This run uses the ASAP7 PDK with modified .lib files. The gates' delay, capacitance and power values were changed, so the results differ from those of the original ASAP7. The other PDK files (.lef, .gds, wire RC) are unchanged.

File: src/rtl/i2c_burst_master.sv
`default_nettype none
// ---------------------------------------------------------------------------
// i2c_burst_master : single-master I2C engine issuing one multi-byte
//                    read or write burst per start request (open-drain pins).
// Revision: 1.0
// ---------------------------------------------------------------------------
module i2c_burst_master #(
  parameter int QTR_DIV = 4,
  parameter int LEN_W   = 4
) (
  input  logic             clk,
  input  logic             rst,
  input  logic             start,
  input  logic [6:0]       addr,
  input  logic             rw,
  input  logic [LEN_W-1:0] len,
  input  logic [7:0]       wdata,
  output logic             wdata_req,
  output logic [7:0]       rdata,
  output logic             rdata_valid,
  output logic             busy,
  output logic             done,
  output logic             nack,
  input  logic             scl_i,
  input  logic             sda_i,
  output logic             scl_oe,
  output logic             sda_oe
);

  localparam int               CNT_W   = (QTR_DIV > 2) ? $clog2(QTR_DIV) : 1;
  localparam logic [CNT_W-1:0] CNT_MAX = CNT_W'(QTR_DIV - 1);

  localparam logic [3:0] S_IDLE     = 4'd0;
  localparam logic [3:0] S_START    = 4'd1;
  localparam logic [3:0] S_ADDR     = 4'd2;
  localparam logic [3:0] S_ADDR_ACK = 4'd3;
  localparam logic [3:0] S_WRITE    = 4'd4;
  localparam logic [3:0] S_WACK     = 4'd5;
  localparam logic [3:0] S_READ     = 4'd6;
  localparam logic [3:0] S_RACK     = 4'd7;
  localparam logic [3:0] S_STOP     = 4'd8;

  logic [3:0]       state;
  logic [3:0]       state_nxt;
  logic [CNT_W-1:0] tick_cnt;
  logic [1:0]       qtr;
  logic [1:0]       qtr_last;
  logic [2:0]       bit_cnt;
  logic [7:0]       shreg;
  logic [7:0]       wbuf;
  logic [LEN_W-1:0] byte_cnt;
  logic             rw_q;
  logic             accept;
  logic             stretch;
  logic             tick;
  logic             phase_end;
  logic             last_bit;
  logic             last_byte;

  assign accept    = (state == S_IDLE) && start;
  // A released SCL that still reads low means the slave is stretching.
  assign stretch   = busy && !scl_oe && !scl_i;
  assign tick      = busy && !stretch && (tick_cnt == CNT_MAX);
  assign qtr_last  = (state == S_START) ? 2'd1 : (state == S_STOP) ? 2'd2 : 2'd3;
  assign phase_end = tick && (qtr == qtr_last);
  assign last_bit  = (bit_cnt == 3'd7);
  assign last_byte = (byte_cnt == '0);
  assign wdata_req = (state == S_WACK) && phase_end && !sda_i && !last_byte;

  always_ff @(posedge clk or posedge rst) begin
    if (rst) begin
      state <= S_IDLE;
    end else begin
      state <= state_nxt;
    end
  end

  always_comb begin
    state_nxt = state;
    case (state)
      S_IDLE:     if (start) state_nxt = S_START;
      S_START:    if (phase_end) state_nxt = S_ADDR;
      S_ADDR:     if (phase_end && last_bit) state_nxt = S_ADDR_ACK;
      S_ADDR_ACK: if (phase_end) state_nxt = sda_i ? S_STOP : (rw_q ? S_READ : S_WRITE);
      S_WRITE:    if (phase_end && last_bit) state_nxt = S_WACK;
      S_WACK:     if (phase_end) state_nxt = (sda_i || last_byte) ? S_STOP : S_WRITE;
      S_READ:     if (phase_end && last_bit) state_nxt = S_RACK;
      S_RACK:     if (phase_end) state_nxt = last_byte ? S_STOP : S_READ;
      S_STOP:     if (phase_end) state_nxt = S_IDLE;
      default:    state_nxt = S_IDLE;
    endcase
  end

  always_comb begin
    busy   = (state != S_IDLE);
    scl_oe = 1'b0;
    sda_oe = 1'b0;
    case (state)
      S_START: sda_oe = (qtr == 2'd1);
      S_ADDR, S_WRITE: begin
        scl_oe = !qtr[1];
        sda_oe = !shreg[7];
      end
      S_ADDR_ACK, S_WACK, S_READ: scl_oe = !qtr[1];
      S_RACK: begin
        scl_oe = !qtr[1];
        sda_oe = !last_byte;
      end
      S_STOP: begin
        scl_oe = (qtr == 2'd0);
        sda_oe = (qtr != 2'd2);
      end
      default: ;
    endcase
  end

  always_ff @(posedge clk or posedge rst) begin
    if (rst) begin
      tick_cnt    <= '0;
      qtr         <= 2'd0;
      bit_cnt     <= 3'd0;
      shreg       <= 8'd0;
      wbuf        <= 8'd0;
      byte_cnt    <= '0;
      rw_q        <= 1'b0;
      nack        <= 1'b0;
      rdata       <= 8'd0;
      rdata_valid <= 1'b0;
      done        <= 1'b0;
    end else begin
      rdata_valid <= 1'b0;
      done        <= 1'b0;
      if (accept) begin
        tick_cnt <= '0;
        qtr      <= 2'd0;
        bit_cnt  <= 3'd0;
        shreg    <= {addr, rw};
        wbuf     <= wdata;
        byte_cnt <= len;
        rw_q     <= rw;
        nack     <= 1'b0;
      end else if (busy && !stretch) begin
        tick_cnt <= tick ? '0 : tick_cnt + 1'b1;
        if (tick) begin
          qtr <= phase_end ? 2'd0 : qtr + 2'd1;
        end
        if (phase_end) begin
          case (state)
            S_ADDR, S_WRITE: begin
              shreg   <= {shreg[6:0], 1'b0};
              bit_cnt <= bit_cnt + 3'd1;
            end
            S_ADDR_ACK: begin
              if (sda_i) nack <= 1'b1;
              else       shreg <= wbuf;
            end
            S_WACK: begin
              if (sda_i) begin
                nack <= 1'b1;
              end else if (!last_byte) begin
                shreg    <= wdata;
                byte_cnt <= byte_cnt - 1'b1;
              end
            end
            S_READ: begin
              shreg   <= {shreg[6:0], sda_i};
              bit_cnt <= bit_cnt + 3'd1;
              if (last_bit) begin
                rdata       <= {shreg[6:0], sda_i};
                rdata_valid <= 1'b1;
              end
            end
            S_RACK: if (!last_byte) byte_cnt <= byte_cnt - 1'b1;
            S_STOP: done <= 1'b1;
            default: ;
          endcase
        end
      end
    end
  end

endmodule
`default_nettype wire
File: config.mk
export PLATFORM = asap7
export DESIGN_NAME = i2c_burst_master
export DESIGN_NICKNAME = d
export VERILOG_FILES = /design/src/rtl/i2c_burst_master.sv
export SDC_FILE = /design/constraint.sdc
export NUM_CORES = 1
export LEC_CHECK = 0
export ABC_AREA = 1
export BUFFER_PORTS_ARGS = -buffer_cell BUFx2_ASAP7_75t_R
export CORE_UTILIZATION = 41
export CORNER = TC
export DETAILED_ROUTE_END_ITERATION = 10
export HOLD_SLACK_MARGIN = 5.0
export PLACE_DENSITY = 0.68
export SYNTH_ARGS = -nofsm -noshare
export SYNTH_HDL_FRONTEND = slang
export SYNTH_SLANG_ARGS = --single-unit
export TC_NLDM_LIB_FILES = /design/modified/asap7sc7p5t_AO_RVT_TT_nldm_211120.lib /design/modified/asap7sc7p5t_INVBUF_RVT_TT_nldm_220122.lib /design/modified/asap7sc7p5t_OA_RVT_TT_nldm_211120.lib /design/modified/asap7sc7p5t_SIMPLE_RVT_TT_nldm_211120.lib /design/modified/asap7sc7p5t_SEQ_RVT_TT_nldm_220123.lib
File: constraint.sdc
# times in ps, capacitances in fF
create_clock -name clk -period 500 [get_ports clk]
set_clock_uncertainty 20 [all_clocks]
set_input_delay 25 -clock clk [delete_from_list [all_inputs] [get_ports clk]]
set_output_delay 25 -clock clk [all_outputs]
set_load 1 [all_outputs]
File: asap7_excerpts/config.mk
# From asap7/config.mk (excerpt)
# A value set with ?= is a default, which the design's own settings replace.
export DONT_USE_CELLS          = *x1p*_ASAP7* *xp*_ASAP7*
export DONT_USE_CELLS          += SDF* ICG*
export IO_PLACER_H             ?= M4
export IO_PLACER_V             ?= M5
export MIN_ROUTING_LAYER       ?= M2
export MIN_CLK_ROUTING_LAYER   ?= M4
export MAX_ROUTING_LAYER       ?= M7
File: asap7_excerpts/tech.lef
# From asap7/lef/asap7_tech_1x_201209.lef (excerpt)
LAYER M1
  TYPE ROUTING ;
  DIRECTION VERTICAL ;
  PITCH 0.036 ;
  WIDTH 0.018 ;
END M1
LAYER M2
  TYPE ROUTING ;
  DIRECTION HORIZONTAL ;
  WIDTH 0.018 ;
  PITCH 0.045 0.036 ;
END M2
LAYER M3
  TYPE ROUTING ;
  DIRECTION VERTICAL ;
  PITCH 0.036 ;
  WIDTH 0.018 ;
END M3
LAYER M4
  TYPE ROUTING ;
  DIRECTION HORIZONTAL ;
  PITCH 0.048 ;
  WIDTH 0.024 ;
END M4
LAYER M5
  TYPE ROUTING ;
  DIRECTION VERTICAL ;
  PITCH 0.048 ;
  WIDTH 0.024 ;
END M5
LAYER M6
  TYPE ROUTING ;
  DIRECTION HORIZONTAL ;
  PITCH 0.064 ;
  WIDTH 0.032 ;
END M6
LAYER M7
  TYPE ROUTING ;
  DIRECTION VERTICAL ;
  PITCH 0.064 ;
  WIDTH 0.032 ;
  TYPE ROUTING ;
  DIRECTION VERTICAL ;
END M7
# From asap7/lef/asap7sc7p5t_28_R_1x_220121a.lef (excerpt)
SITE asap7sc7p5t
  CLASS CORE ;
  SIZE 0.054 BY 0.270 ;
END asap7sc7p5t
File: asap7_excerpts/setRC.tcl
# From asap7/setRC.tcl (excerpt)
# kohm/um and fF/um, for estimates until the routed wires are extracted.
set_layer_rc -layer M2 -resistance 4.62311E-02 -capacitance 1.84542E-01
set_layer_rc -layer M3 -resistance 3.63251E-02 -capacitance 1.53955E-01
set_layer_rc -layer M4 -resistance 2.03083E-02 -capacitance 1.89434E-01
set_layer_rc -layer M5 -resistance 1.93005E-02 -capacitance 1.71593E-01
set_layer_rc -layer M6 -resistance 1.18619E-02 -capacitance 1.76146E-01
set_layer_rc -layer M7 -resistance 1.25311E-02 -capacitance 1.47030E-01
set_wire_rc -signal -resistance 3.23151E-02 -capacitance 1.73323E-01
set_wire_rc -clock -resistance 5.13971E-02 -capacitance 1.44549E-01
File: asap7_excerpts/modified/cells.lib
/* modified .lib (not the original values) */
/* Excerpt of the modified library that the flow read. It holds, for a selection of cell families,
   the type with the most total area after synthesis of run 1. It also covers part of the worst
   setup path after synthesis of run 1. Some of that path's arcs have their delay table, with only
   the index points near the path's slews and loads. Further tables are examples, with their first
   few index points only. Units and nominal conditions, the same in each file, are given once. Other
   cells, attributes and tables are omitted. */
/* /design/modified/asap7sc7p5t_AO_RVT_TT_nldm_211120.lib (modified) */
library (asap7sc7p5t_AO_RVT_TT_nldm_211120) {
  delay_model : table_lookup;
  capacitive_load_unit (1,ff);
  leakage_power_unit : "1pW";
  time_unit : "1ps";
  voltage_unit : "1V";
  nom_voltage : 0.7;
  lu_table_template (delay_template_7x7_x1) {
    variable_1 : input_net_transition;
    variable_2 : total_output_net_capacitance;
  }
  cell (AO21x1_ASAP7_75t_R) {
    area : 0.08748;
    leakage_power () {
      value : 65.5198;
    }
    pin (Y) {
      direction : output;
      function : "(A1 * A2) + (B)";
      timing () {
        related_pin : "A1";
        timing_sense : positive_unate;
        timing_type : combinational;
        cell_rise (delay_template_7x7_x1) {
          index_1 ("5, 10, 20");
          index_2 ("0.72, 1.44");
          values ( \
            "24.4013, 29.1907", \
            "26.0227, 30.8097", \
            "29.001, 33.7931" \
          );
        }
      }
    }
    pin (A1) {
      direction : input;
      capacitance : 0.767314;
      rise_capacitance : 0.767314;
      fall_capacitance : 0.755521;
    }
    pin (A2) {
      direction : input;
      capacitance : 0.786628;
      rise_capacitance : 0.786628;
      fall_capacitance : 0.786062;
    }
    pin (B) {
      direction : input;
      capacitance : 0.787617;
      rise_capacitance : 0.779024;
      fall_capacitance : 0.787617;
    }
  }
}
/* /design/modified/asap7sc7p5t_INVBUF_RVT_TT_nldm_220122.lib (modified) */
library (asap7sc7p5t_INVBUF_RVT_TT_nldm_211120) {
  lu_table_template (delay_template_7x7_x1) {
    variable_1 : input_net_transition;
    variable_2 : total_output_net_capacitance;
  }
  cell (BUFx12f_ASAP7_75t_R) {
    area : 0.26244;
    leakage_power () {
      value : 499.312;
    }
    pin (Y) {
      direction : output;
      function : "A";
      timing () {
        related_pin : "A";
        timing_sense : positive_unate;
        timing_type : combinational;
        cell_rise (delay_template_7x7_x1) {
          index_1 ("20, 40, 80, 160");
          index_2 ("11.52, 23.04");
          values ( \
            "29.8256, 35.7267", \
            "36.2901, 42.3106", \
            "45.1995, 51.2654", \
            "57.0916, 63.484" \
          );
        }
      }
    }
    pin (A) {
      direction : input;
      capacitance : 3.44403;
      rise_capacitance : 3.44403;
      fall_capacitance : 3.44187;
    }
  }
  cell (INVx1_ASAP7_75t_R) {
    area : 0.04374;
    leakage_power () {
      value : 28.1373;
    }
    pin (Y) {
      direction : output;
      function : "!A";
      timing () {
        related_pin : "A";
        timing_sense : negative_unate;
        timing_type : combinational;
        cell_rise (delay_template_7x7_x1) {
          index_1 ("40, 80");
          index_2 ("2.88, 5.76");
          values ( \
            "28.2361, 39.9619", \
            "38.7407, 54.3196" \
          );
        }
      }
    }
    pin (A) {
      direction : input;
      capacitance : 0.756312;
      rise_capacitance : 0.756312;
      fall_capacitance : 0.755969;
    }
  }
}
/* /design/modified/asap7sc7p5t_OA_RVT_TT_nldm_211120.lib (modified) */
library (asap7sc7p5t_OA_RVT_TT_nldm_211120) {
  lu_table_template (delay_template_7x7_x1) {
    variable_1 : input_net_transition;
    variable_2 : total_output_net_capacitance;
  }
  power_lut_template (power_template_7x7_x1) {
    variable_1 : input_transition_time;
    variable_2 : total_output_net_capacitance;
  }
  cell (OAI21x1_ASAP7_75t_R) {
    area : 0.11664;
    leakage_power () {
      value : 53.2323;
    }
    pin (Y) {
      direction : output;
      function : "(!A1 * !A2) + (!B)";
      timing () {
        related_pin : "A2";
        timing_sense : negative_unate;
        timing_type : combinational;
        cell_fall (delay_template_7x7_x1) {
          index_1 ("20, 40");
          index_2 ("1.44, 2.88");
          values ( \
            "13.7681, 18.2094", \
            "17.2746, 22.415" \
          );
        }
      }
      internal_power () {
        related_pin : "B";
        when : "(!A1 * A2)";
        rise_power (power_template_7x7_x1) {
          index_1 ("5, 10");
          index_2 ("0.72, 1.44, 2.88");
          values ( \
            "0.272013, 0.274934, 0.279629", \
            "0.26409, 0.269381, 0.271304" \
          );
        }
      }
    }
    pin (A1) {
      direction : input;
      capacitance : 1.26814;
      rise_capacitance : 1.26814;
      fall_capacitance : 1.25064;
    }
    pin (A2) {
      direction : input;
      capacitance : 1.08585;
      rise_capacitance : 1.08585;
      fall_capacitance : 1.08576;
    }
    pin (B) {
      direction : input;
      capacitance : 1.42579;
      rise_capacitance : 1.42335;
      fall_capacitance : 1.42579;
    }
  }
}
/* /design/modified/asap7sc7p5t_SIMPLE_RVT_TT_nldm_211120.lib (modified) */
library (asap7sc7p5t_SIMPLE_RVT_TT_nldm_211120) {
  lu_table_template (delay_template_7x7_x1) {
    variable_1 : input_net_transition;
    variable_2 : total_output_net_capacitance;
  }
  power_lut_template (power_template_7x7_x1) {
    variable_1 : input_transition_time;
    variable_2 : total_output_net_capacitance;
  }
  cell (AND3x1_ASAP7_75t_R) {
    area : 0.08748;
    leakage_power () {
      value : 42.3192;
    }
    pin (Y) {
      direction : output;
      function : "(A * B * C)";
      timing () {
        related_pin : "A";
        timing_sense : positive_unate;
        timing_type : combinational;
        cell_rise (delay_template_7x7_x1) {
          index_1 ("5, 10, 20");
          index_2 ("0.72, 1.44");
          values ( \
            "29.3503, 34.4187", \
            "31.0867, 36.2185", \
            "34.9272, 39.9115" \
          );
        }
      }
    }
    pin (A) {
      direction : input;
      capacitance : 0.754886;
      rise_capacitance : 0.754051;
      fall_capacitance : 0.754886;
    }
    pin (B) {
      direction : input;
      capacitance : 0.707859;
      rise_capacitance : 0.707859;
      fall_capacitance : 0.692609;
    }
    pin (C) {
      direction : input;
      capacitance : 0.706931;
      rise_capacitance : 0.706931;
      fall_capacitance : 0.690275;
    }
  }
  cell (NAND2x1_ASAP7_75t_R) {
    area : 0.08748;
    leakage_power () {
      value : 34.6695;
    }
    pin (Y) {
      direction : output;
      function : "(!A) + (!B)";
      internal_power () {
        related_pin : "B";
        rise_power (power_template_7x7_x1) {
          index_1 ("5, 10");
          index_2 ("0.72, 1.44, 2.88");
          values ( \
            "0.114398, 0.118949, 0.122634", \
            "0.109898, 0.113463, 0.117587" \
          );
        }
      }
    }
    pin (A) {
      direction : input;
      capacitance : 1.27734;
      rise_capacitance : 1.27734;
      fall_capacitance : 1.23062;
    }
    pin (B) {
      direction : input;
      capacitance : 1.27753;
      rise_capacitance : 1.27561;
      fall_capacitance : 1.27753;
    }
  }
  cell (NAND2x2_ASAP7_75t_R) {
    area : 0.1458;
    pin (Y) {
      direction : output;
      function : "(!A) + (!B)";
      timing () {
        related_pin : "A";
        timing_sense : negative_unate;
        timing_type : combinational;
        cell_rise (delay_template_7x7_x1) {
          index_1 ("10, 20, 40, 80");
          index_2 ("5.76, 11.52");
          values ( \
            "22.1434, 34.3161", \
            "26.0081, 38.2103", \
            "34.0113, 46.3419", \
            "46.4771, 61.8163" \
          );
        }
      }
    }
    pin (A) {
      direction : input;
      capacitance : 2.47944;
      rise_capacitance : 2.47944;
      fall_capacitance : 2.38333;
    }
    pin (B) {
      direction : input;
      capacitance : 2.63098;
      rise_capacitance : 2.6292;
      fall_capacitance : 2.63098;
    }
  }
  cell (NOR2x1_ASAP7_75t_R) {
    area : 0.08748;
    leakage_power () {
      value : 37.7489;
    }
    pin (Y) {
      direction : output;
      function : "(!A * !B)";
      timing () {
        related_pin : "A";
        timing_sense : negative_unate;
        timing_type : combinational;
        cell_rise (delay_template_7x7_x1) {
          index_1 ("5, 10");
          index_2 ("0.72, 1.44");
          values ( \
            "9.4011, 12.243", \
            "10.9242, 13.7885" \
          );
        }
      }
    }
    pin (A) {
      direction : input;
      capacitance : 1.24169;
      rise_capacitance : 1.19504;
      fall_capacitance : 1.24169;
    }
    pin (B) {
      direction : input;
      capacitance : 1.2613;
      rise_capacitance : 1.2613;
      fall_capacitance : 1.25824;
    }
  }
  cell (OR3x1_ASAP7_75t_R) {
    area : 0.08748;
    leakage_power () {
      value : 75.0777;
    }
    pin (Y) {
      direction : output;
      function : "(A) + (B) + (C)";
      timing () {
        related_pin : "A";
        timing_sense : positive_unate;
        timing_type : combinational;
        cell_fall (delay_template_7x7_x1) {
          index_1 ("40, 80");
          index_2 ("0.72, 1.44");
          values ( \
            "31.9666, 35.3045", \
            "39.3996, 42.817" \
          );
        }
      }
    }
    pin (A) {
      direction : input;
      capacitance : 0.668405;
      rise_capacitance : 0.668405;
      fall_capacitance : 0.666036;
    }
    pin (B) {
      direction : input;
      capacitance : 0.62496;
      rise_capacitance : 0.61217;
      fall_capacitance : 0.62496;
    }
    pin (C) {
      direction : input;
      capacitance : 0.625283;
      rise_capacitance : 0.611299;
      fall_capacitance : 0.625283;
    }
  }
  cell (TIEHIx1_ASAP7_75t_R) {
    area : 0.04374;
    leakage_power () {
      value : 0.324428;
    }
    pin (H) {
      direction : output;
      function : "1";
    }
  }
  cell (XNOR2x2_ASAP7_75t_R) {
    area : 0.16038;
    leakage_power () {
      value : 175.037;
    }
    pin (Y) {
      direction : output;
      function : "(A * B) + (!A * !B)";
      timing () {
        related_pin : "A";
        timing_sense : positive_unate;
        timing_type : combinational;
        when : "B";
        cell_rise (delay_template_7x7_x1) {
          index_1 ("5, 10, 20");
          index_2 ("1.44, 2.88, 5.76");
          values ( \
            "35.0802, 41.0005, 51.1676", \
            "36.9299, 42.8494, 53.0184", \
            "40.5313, 46.4312, 56.5624" \
          );
        }
      }
    }
    pin (A) {
      direction : input;
      capacitance : 1.33254;
      rise_capacitance : 1.3267;
      fall_capacitance : 1.33254;
    }
    pin (B) {
      direction : input;
      capacitance : 1.28828;
      rise_capacitance : 1.28828;
      fall_capacitance : 1.145;
    }
  }
}
/* /design/modified/asap7sc7p5t_SEQ_RVT_TT_nldm_220123.lib (modified) */
library (asap7sc7p5t_SEQ_RVT_TT_nldm_220123) {
  lu_table_template (delay_template_7x7) {
    variable_1 : input_net_transition;
    variable_2 : total_output_net_capacitance;
  }
  power_lut_template (passive_power_template_7x1) {
    variable_1 : input_transition_time;
  }
  cell (DFFASRHQNx1_ASAP7_75t_R) {
    area : 0.37908;
    leakage_power () {
      value : 126.964;
    }
    pin (QN) {
      direction : output;
      function : "IQN";
      timing () {
        related_pin : "CLK";
        timing_sense : non_unate;
        timing_type : rising_edge;
        cell_fall (delay_template_7x7) {
          index_1 ("5, 10");
          index_2 ("1.44, 2.88, 5.76, 11.52");
          values ( \
            "64.5276, 74.6099, 89.5163, 113.509", \
            "66.4423, 76.5294, 91.4357, 115.433" \
          );
        }
      }
    }
    pin (CLK) {
      direction : input;
      capacitance : 0.578624;
      rise_capacitance : 0.578624;
      fall_capacitance : 0.57637;
      internal_power () {
        when : "(!D * !RESETN * !SETN * !QN)";
        rise_power (passive_power_template_7x1) {
          index_1 ("5, 10, 20");
          values ( \
            "0.277695, 0.274672, 0.269597" \
          );
        }
      }
    }
    pin (D) {
      direction : input;
      capacitance : 0.702099;
      rise_capacitance : 0.702099;
      fall_capacitance : 0.698444;
    }
    pin (RESETN) {
      direction : input;
      capacitance : 0.924737;
      rise_capacitance : 0.924737;
      fall_capacitance : 0.921655;
    }
    pin (SETN) {
      direction : input;
      capacitance : 1.34931;
      rise_capacitance : 1.34655;
      fall_capacitance : 1.34931;
    }
    ff (IQN,IQNN) {
      clear : "!SETN";
      clocked_on : "CLK";
      next_state : "!D";
      preset : "!RESETN";
    }
  }
}
# results with the modified .lib
The excerpt's cells in the synthesized netlist of run 1
{"cell_type": "DFFASRHQNx1", "count": 43, "area_um2": 16.300}
{"cell_type": "OAI21x1", "count": 42, "area_um2": 4.899}
{"cell_type": "NAND2x1", "count": 31, "area_um2": 2.712}
{"cell_type": "NOR2x1", "count": 31, "area_um2": 2.712}
{"cell_type": "INVx1", "count": 56, "area_um2": 2.449}
{"cell_type": "AO21x1", "count": 17, "area_um2": 1.487}
{"cell_type": "NAND2x2", "count": 10, "area_um2": 1.458}
{"cell_type": "OR3x1", "count": 14, "area_um2": 1.225}
{"cell_type": "BUFx12f", "count": 3, "area_um2": 0.787}
{"cell_type": "AND3x1", "count": 7, "area_um2": 0.612}
{"cell_type": "XNOR2x2", "count": 1, "area_um2": 0.160}
{"cell_type": "TIEHIx1", "count": 1, "area_um2": 0.044}
{"cell_type": "other types (20)", "count": 50, "area_um2": 5.803}
{"cell_type": "total", "count": 306, "area_um2": 40.649}

Cell delays on the worst setup path before layout of run 1
No wires, ideal clock.
{"block": "synth_path_start", "path_type": "register to register", "launch_clock_arrival_ps": 0.0}
{"cell_type": "DFFASRHQNx1", "arc": "CLK to QN", "edges": "rise to fall", "input_slew_ps": 0.0, "load_fF": 4.64, "arc_delay_ps": 81.8, "t_out_ps": 81.8}
{"cell_type": "INVx1", "arc": "A to Y", "edges": "fall to rise", "input_slew_ps": 54.7, "load_fF": 5.17, "arc_delay_ps": 42.6, "t_out_ps": 124.4}
{"cell_type": "NAND2x2", "arc": "B to Y", "edges": "rise to fall", "input_slew_ps": 55.3, "load_fF": 7.79, "arc_delay_ps": 31.6, "t_out_ps": 156.0}
{"cell_type": "OR3x1", "arc": "A to Y", "edges": "fall to fall", "input_slew_ps": 43.0, "load_fF": 0.93, "arc_delay_ps": 33.5, "t_out_ps": 189.4}
{"cell_type": "BUFx3", "arc": "A to Y", "edges": "fall to fall", "input_slew_ps": 13.3, "load_fF": 10.61, "arc_delay_ps": 40.7, "t_out_ps": 230.2}
{"cell_type": "NAND2x2", "arc": "B to Y", "edges": "fall to rise", "input_slew_ps": 36.7, "load_fF": 6.64, "arc_delay_ps": 32.5, "t_out_ps": 262.7}
{"cell_type": "NAND2x1", "arc": "B to Y", "edges": "rise to fall", "input_slew_ps": 40.5, "load_fF": 2.18, "arc_delay_ps": 21.4, "t_out_ps": 284.1}
{"cell_type": "OAI21x1", "arc": "B to Y", "edges": "fall to rise", "input_slew_ps": 25.5, "load_fF": 1.09, "arc_delay_ps": 12.5, "t_out_ps": 296.6}
{"cell_type": "OAI21x1", "arc": "A2 to Y", "edges": "rise to fall", "input_slew_ps": 22.3, "load_fF": 2.38, "arc_delay_ps": 17.1, "t_out_ps": 313.7}
{"cell_type": "NAND2x2", "arc": "A to Y", "edges": "fall to rise", "input_slew_ps": 28.5, "load_fF": 11.10, "arc_delay_ps": 40.8, "t_out_ps": 354.5}
{"cell_type": "BUFx12f", "arc": "A to Y", "edges": "rise to rise", "input_slew_ps": 60.7, "load_fF": 15.40, "arc_delay_ps": 42.9, "t_out_ps": 397.4}
{"cell_type": "NAND2x2", "arc": "B to Y", "edges": "rise to fall", "input_slew_ps": 24.2, "load_fF": 1.43, "arc_delay_ps": 11.6, "t_out_ps": 409.0}
{"cell_type": "OAI21x1", "arc": "B to Y", "edges": "fall to rise", "input_slew_ps": 13.1, "load_fF": 0.70, "arc_delay_ps": 8.5, "t_out_ps": 417.5}
{"block": "synth_capture", "arrival_ps": 417.5, "required_time_ps": 451.2, "setup_slack_ps": 33.7}

# results with the modified .lib
==> results_dict.tcl, run 1 <==
set metrics [dict create \
    nNetsFinal 497 \
    critPathLaunchType "flop" \
    critPathArrivalTime_ps 443 \
    firstDrtPassIters 4 \
    cts_buffers 5 \
    grt_pass1_vias 3012 \
    cts_max_path_buffers 2 \
    dieArea_um2 143 \
    wl_m2_um 295 \
    hpwl_um 586 \
    finalCritPeriodShare 0.976 \
    status "completed" \
    fin_util 0.559 \
    critPathRequiredTime_ps 455 \
    dr_wl_m3_um 414 \
    worstSkewPairLatency_ps 87 \
    final-hold-violation-count 0 \
    crit_path_max_incr_delay_ps 107 \
    synth_warnings 1 \
    synthCells 306 \
    design_power_total_mw 0.586 \
    area_growth_pct 32.0 \
    yosys-top-cells-area "DFFASRHQNx1, OAI21x1, NAND2x1" \
    synth_area_per_cell_um2 0.133 \
    crit_slowest_cell "DFFASRHQNx1" \
    m4_length_um 55 \
    grt_max_degree 44 \
    gr-usage-all-layers 0.0728 \
    diodes 0 \
    ir_drop_mv 2.90 \
    drive_above_1_share 0.362 \
    via_per_inst 5.66 \
    cts_sinks 43 \
    crit_fanout 7 \
    multi_input_area_um2 20.3 \
    gp_congestion 0.579 \
    async_flop_share 1.00 \
    p_leak_nw 19.6 \
    tightest_slew_ps 227 \
    synth.distinct_cells 32 \
    synth-seq-cells 43 \
    rows 36 \
    fmax_ghz 2.05 \
    min_period_ps 488 \
    slew_violations 0 \
    cts-root-buf "BUFx2" \
    portBuffers 39 \
    cellPowerDensity_nw_per_um2 10900 \
    initial_utilization 0.423 \
    yosysTopAreaCell "DFFASRHQNx1" \
    crit_path_end_kind "output pin" \
    synth_flop_cell "DFFASRHQNx1" \
    yosysMostFrequentCell "INVx1" \
    crit_chain "NAND2x2 > INVx5 > NAND2x2 > OAI21x1 > OAI21x1 > OR3x2 > NOR2x1 > BUFx2" \
    die_y_um 12.0 \
    io_pins 40 \
    finalSetupViolCount 0 \
    vias 3083 \
    ys_seq_area_frac 0.401 \
    final-seq-area_um2 16.3 \
    synth_top_area_frac 0.401 \
    fillerInstances 573 \
    core_area_um2 96.1 \
    dr.first_iter.drc_count 37 \
    chipWidth_um 12.0 \
    grt-ovfl-total 0 \
    critPathKind "flop to output pin" \
    min_path_type "input pin to asynchronous set/reset pin" \
    tritoncts "built" \
    clkTransAtPathRegs_ps 72 \
    drt_wl_total_um 797 \
    htreeDepth 2 \
    ys_top_cells_by_count "INVx1, DFFASRHQNx1, OAI21x1" \
    synth_area_um2 40.6 \
    drv_cap 0 \
    wl_per_cell_um 1.46 \
    slew_headroom 0.290 \
    drc 0 \
    grt_pass1_wl_um 1330 \
    drtAntennaViolNets 0 \
]
final timing paths:
path                                from  slack [ps]  cells after the start     endpoint
worst max-delay path            state[1]          12                      8    wdata_req
worst min-delay path                 rst           6                      4     rdata[6]
worst max register to register  state[2]          16                      9  byte_cnt[3]
worst min register to register  shreg[0]          41                      1     rdata[1]
max in group asynchronous            rst         394                      4      wbuf[7]
min in group clk                  len[2]           8                      6  byte_cnt[2]
flip-flops by register name, summed over array words and instances (netlist names):
| name | cells |
|---|---|
| rdata | 8 |
| shreg | 8 |
| wbuf | 8 |
| byte_cnt | 4 |
| state | 4 |
| bit_cnt | 3 |
| qtr | 2 |
| tick_cnt | 2 |
| done | 1 |
| nack | 1 |
| rdata_valid | 1 |
| rw_q | 1 |
worst max-delay path, delay by kind of cell (launching register included):
kind / cells / cell delay, ps
AO/OA/AOI/OAI: 2 / 61
buffers and inverters: 2 / 47
flip-flops: 1 / 107
AND/OR/NAND/NOR: 4 / 137
cells in the final DEF (no fill, tap or decap), types with 4 or more instances in the layout:
cell,instances
NAND2x1,31
NAND2x2,10
AND3x1,7
AOI21x1,6
OR3x1,14
INVx1,55
NOR2x1,31
OA21x2,4
OAI22x1,5
OAI21x1,42
BUFx3,9
DFFASRHQNx1,43
AO21x1,17
BUFx2,120
TIEHIx1,43
area by class of cell:
class / instances / share of cell area
inverters: 59 / 0.0500
repair buffers: 127 / 0.178
clock inverters: 3 / 0.00896
flip-flops and latches: 43 / 0.304
multi-input cells: 193 / 0.379
clock buffers: 5 / 0.00679
well taps: 72 / 0.0391
tie cells: 43 / 0.0350
layer usage:
metal  track usage  up-vias  part of all wire
M7               0        -                 0
M3           0.155      125              0.52
M4          0.0152       35             0.069
M5          0.0235        0             0.039
M2           0.161     1659              0.37
M1               -     1264                 -
M6               0        0                 0
cell families after synthesis:
family,Yosys count,share of synthesized area
DFF,43,0.401
xor gates and xnor gates,2,0.00789
and+or+nand+nor,110,0.263
other,1,0.00108
AOI/OAI and AO/OA,81,0.229
buffers and inverters,69,0.0979
metrics by stage:
step | instance area [um^2] | setup TNS [ps] | worst slack [ps] | instances | hold slack [ps]
finish | 53.7 | 0 | 12.0 | 545 | 5.99
global route | 53.7 | -2.29 | -2.01 | 545 | 5.59
CTS | 53.1 | 0 | 2.96 | 539 | 7.00
global placement | 46.6 | -32.8 | -16.7 | 454 | 38.5
floorplan | 42.5 | 0 | 33.7 | 348 | 13.2
detailed placement | 46.6 | -55.8 | -22.2 | 454 | 38.6
timing repair:
item,CTS,global route
resized for setup,0,2
endpoints found under the setup margin,4,5
pin swaps,0,3
hold endpoints to repair,74,0
hold buffers,76,0
setup buffers,1,6
where the power goes:
group / total [mW] / internal (mW) / switching (mW)
Clock: 0.0586 / 0.0130 / 0.0456
Sequential: 0.170 / 0.131 / 0.0387
Combinational: 0.358 / 0.123 / 0.235
No activity file was read; power rests on OpenSTA's default activity.
==> run 2, diff against run 1 <==
Settings changed: CTS_CLUSTER_SIZE set to 20, PLACE_DENSITY 0.68 to 0.72.
# results with the modified .lib
==> results_dict.tcl, run 2 (synthesis gave the netlist of run 1 again) <==
set metrics [dict create \
    drv_cap 0 \
    crit_fanout 28 \
    diodes 0 \
    final-hold-violation-count 0 \
    tritoncts "built" \
    drt_wl_total_um 777 \
    cellPowerDensity_nw_per_um2 11000 \
    drc 0 \
    via_per_inst 5.73 \
    cts_buffers 5 \
    grt-ovfl-total 0 \
    worstSkewPairLatency_ps 85 \
    dr.first_iter.drc_count 47 \
    portBuffers 39 \
    crit_path_end_kind "flop" \
    fin_cells 536 \
    status "completed" \
    critPathArrivalTime_ps 517 \
    slew_headroom 0.294 \
    firstDrtPassIters 2 \
    p_leak_nw 19.2 \
    final_common_cell "BUFx2" \
    die_y_um 12.0 \
    cts-root-buf "BUFx2" \
    htreeDepth 2 \
    final_cell_mix "BUFx2, INVx1, DFFASRHQNx1, TIEHIx1, OAI21x1" \
    fmax_ghz 2.10 \
    chipWidth_um 12.0 \
    top_regs "rdata (8), shreg (8), wbuf (8)" \
    io_pins 40 \
    rows 36 \
    critPathKind "flop to flop" \
    vias 3073 \
    core_area_um2 96.1 \
    fin_ws_ps 24.6 \
    tightest_slew_ps 226 \
    grt_max_degree 44 \
    hold_ws_ps 7.36 \
    min_path_type "input pin to flop" \
    drive_above_1_share 0.347 \
    wl_per_cell_um 1.45 \
    hpwl_um 576 \
    finalCritPeriodShare 0.951 \
    cts_max_path_buffers 2 \
    cts_sinks 43 \
    initial_utilization 0.423 \
    setup_tns_ps 0 \
    min_period_ps 475 \
    fillerInstances 542 \
    nNetsFinal 488 \
    place_inst 455 \
    finalSetupViolCount 0 \
    gr-usage-all-layers 0.0716 \
    gp_congestion 0.605 \
    ir_drop_mv 3.03 \
    slew_violations 0 \
    grt_pass1_wl_um 1330 \
    rsz0062_at_grt "no" \
    clkTransAtPathRegs_ps 63 \
    place_ws_ps 21.0 \
    dieArea_um2 143 \
    area_growth_pct 29.9 \
    critPathLaunchType "flop" \
    drtAntennaViolNets 0 \
    critPathRequiredTime_ps 542 \
    grt_pass1_vias 3018 \
]
run 2: changes by cell type in the layout (fill, tap and decap cells not counted):
cell,before,now
INVx1,55,56
INVx3,1,0
BUFx4f,1,0
BUFx2,120,113
BUFx6f,1,3
CKINVDCx5p33,1,0
BUFx4,1,0
BUFx3,9,8
run 2: metrics by stage:
step	instance area [um^2]	util	power, mW
after floorplan	42.5	-	0.445
after global placement	46.7	0.486	0.479
after detailed placement	46.7	0.486	0.482
after CTS	52.4	0.545	0.570
after global routing	52.8	0.550	0.601
final	52.8	0.550	0.578
run 2: area by class of cell:
cell class | instances | area, um^2 | share of cell area
Inverter | 59 | 2.68 | 0.0508
Clock inverter | 2 | 0.131 | 0.00249
Tie cell | 43 | 1.88 | 0.0356
Tap cell | 72 | 2.10 | 0.0398
Clock buffer | 6 | 0.510 | 0.00967
Timing Repair Buffer | 118 | 8.86 | 0.168
Multi-Input combinational cell | 193 | 20.3 | 0.385
Sequential cell | 43 | 16.3 | 0.309
run 2: what timing repair did:
item                                   CTS  global route
setup buffers                            0             4
setup endpoints to repair                0            10
resized for setup                        0             0
hold buffers                            69             0
endpoints found under the hold margin   74             0
run 2: worst paths after layout:
check | depth (start not counted) | end | start | slack [ps]
min in group asynchronous | 4 | rdata[0] | rst | 14
setup reg to reg | 9 | byte_cnt[3] | state[0] | 25
setup / recovery | 9 | byte_cnt[3] | state[0] | 25
max in group asynchronous | 4 | tick_cnt[0] | rst | 393
hold / removal | 6 | byte_cnt[0] | len[0] | 7
hold reg to reg | 1 | rdata[6] | shreg[5] | 35
run 2: report_power, final:
group,leakage (nW),internal [mW],total [mW],switching [mW]
Clock,0.403,0.0160,0.0574,0.0414
Sequential,2.97,0.131,0.167,0.0364
Combinational,15.8,0.119,0.354,0.235
Total,19.2,0.265,0.578,0.313
run 2: worst max-delay path, cell delays in order (launching register included):
cell and delay [ps]:
DFFASRHQNx1 94, BUFx3 42, NAND2x2 25, NOR2x2 30, INVx2 23, NOR2x1 24, BUFx6f 48, AOI21x1 89
NOR2x1 30, OAI21x1 19
run 2: layer usage:
layer  vias up  global-route usage  wire length, um
M1        1246                   -                -
M2        1645               0.158              290
M3         148               0.148              380
M4          34              0.0155               65
M5           0              0.0280               40
M6           0                   0                0
M7           -                   0                0
==> run 3, diff against run 2 <==
Settings changed: CORE_UTILIZATION 41 to 52, PLACE_DENSITY 0.72 to 0.84.
# results with the modified .lib
==> results_dict.tcl, run 3 (synthesis gave the netlist of run 1 again) <==
set metrics [dict create \
    worstSkewPairLatency_ps 86 \
    fin_util 0.706 \
    final_common_cell "BUFx2" \
    initial_utilization 0.535 \
    drc 0 \
    wl_per_cell_um 1.52 \
    diodes 0 \
    drtAntennaViolNets 0 \
    setup_tns_ps 0 \
    portBuffers 39 \
    dr.first_iter.drc_count 82 \
    gr-usage-m2 0.180 \
    critPathRequiredTime_ps 455 \
    cts-root-buf "BUFx2" \
    ir_drop_mv 3.63 \
    hpwl_um 561 \
    grt_pass1_wl_um 1310 \
    grt_max_degree 44 \
    status "completed" \
    gp_congestion 0.557 \
    min_period_ps 484 \
    critPathKind "flop to output pin" \
    via_per_inst 6.02 \
    wl_m2_um 283 \
    vias 3221 \
    reg2reg_slack_ps 23 \
    cts_sinks 43 \
    r2r_start "state[1]" \
    min_path_type "input pin to flop" \
    drt_wl_total_um 812 \
    slew_violations 0 \
    critPathLaunchType "flop" \
    cts_max_path_buffers 2 \
    cellPowerDensity_nw_per_um2 11400 \
    htreeDepth 2 \
    hold_depth 6 \
    netSwitchingPower_mw 0.323 \
    hold-path-endpoint "byte_cnt[1]" \
    cts_buffers 5 \
    postPlaceCellArea_um2 46.4 \
    p_sw_frac 0.527 \
    slew_headroom 0.288 \
    final-hold-violation-count 0 \
    hold_ws_ps 7.82 \
    fillerInstances 382 \
    grt-ovfl-total 0 \
    fin_area_um2 53.7 \
    dr_wl_m3_um 429 \
    r2r_end "byte_cnt[3]" \
    tritoncts "built" \
    firstDrtPassIters 4 \
    tightest_slew_ps 228 \
    p_leak_nw 20.4 \
    fmax_ghz 2.07 \
    clkTransAtPathRegs_ps 64 \
    chipWidth_um 10.8 \
    critPathArrivalTime_ps 439 \
    power_frac_clock 0.125 \
    grt_use_m4 0.0211 \
    area_growth_pct 32.1 \
    gr-usage-all-layers 0.0825 \
    grt_pass1_vias 2926 \
    nNetsFinal 495 \
    gr-max-usage-layer "M2" \
    min-delay-start "len[1]" \
    drv_cap 0 \
    final_cell_mix "BUFx2, INVx1, DFFASRHQNx1, TIEHIx1, OAI21x1" \
    finalCritPeriodShare 0.968 \
    crit_path_end_kind "output pin" \
    p_seq_frac 0.276 \
    drive_above_1_share 0.359 \
    rows 32 \
    finalSetupViolCount 0 \
    m3_usage 0.176 \
    rsz0062_at_grt "no" \
    io_pins 40 \
    reg2regPathDepth 9 \
    dieArea_um2 118 \
    top_regs "rdata (8), shreg (8), wbuf (8)" \
    combPwrFrac 0.599 \
    core_area_um2 76.0 \
    die_y_um 10.8 \
    crit_fanout 7 \
    m4_length_um 70 \
    intPower_mw 0.290 \
]
run 3: through the flow:
step           instances  setup slack, ps  power [mW]
2_1_floorplan        348             33.7       0.445
3_3_place_gp         446             27.4       0.476
3_5_place_dp         446             20.2       0.480
4_1_cts              524             6.51       0.587
5_1_grt              535            0.438       0.635
6_report             535             15.8       0.613
run 3: power by group through the flow:
stage	Sequential (mW)	Combinational (mW)	Clock, mW
after floorplan	0.168	0.277	0
after global placement	0.174	0.302	0
after detailed placement	0.175	0.305	0
after CTS	0.171	0.339	0.0773
after global routing	0.171	0.384	0.0799
final	0.169	0.368	0.0766
run 3: area by class of cell:
class / instances / area, um^2 / area share
tap: 64 / 1.87 / 0.0348
clock inverter: 1 / 0.0729 / 0.00136
sequential: 43 / 16.3 / 0.304
tie: 43 / 1.88 / 0.0350
inverter: 59 / 2.68 / 0.0500
multi-input combinational: 194 / 20.5 / 0.381
timing repair buffer: 124 / 9.48 / 0.176
clock buffer: 7 / 0.948 / 0.0176
run 3: what timing repair did:
item	CTS	global route
gates resized for setup	0	1
setup endpoints to repair	0	9
endpoints found under the hold margin	74	1
hold buffers	70	1
setup buffers	0	9
run 3: worst max-delay path, stage by stage, from the launching register on:
cell	delay [ps]
DFFASRHQNx1	107
NAND2x2	57
NOR2x2	39
INVx2	23
OAI21x1	28
OR3x2	52
NOR2x1	17
BUFx2	28
run 3: worst max path at each step:
stage,start,to,slack [ps],cells past startpoint
finish,state[1],wdata_req,16,7
global route,state[1],wdata_req,0.4,7
CTS,state[3],shreg[3],7,9
detailed placement,state[3],shreg[6],20,9
global placement,state[3],shreg[2],27,9
floorplan,state[0],shreg[0],34,12
run 3: layer usage:
metal | vias to the layer above | part of all wire
M7 | - | 0
M6 | 0 | 0
M4 | 37 | 0.086
M1 | 1261 | -
M5 | 0 | 0.034
M2 | 1727 | 0.35
M3 | 196 | 0.53
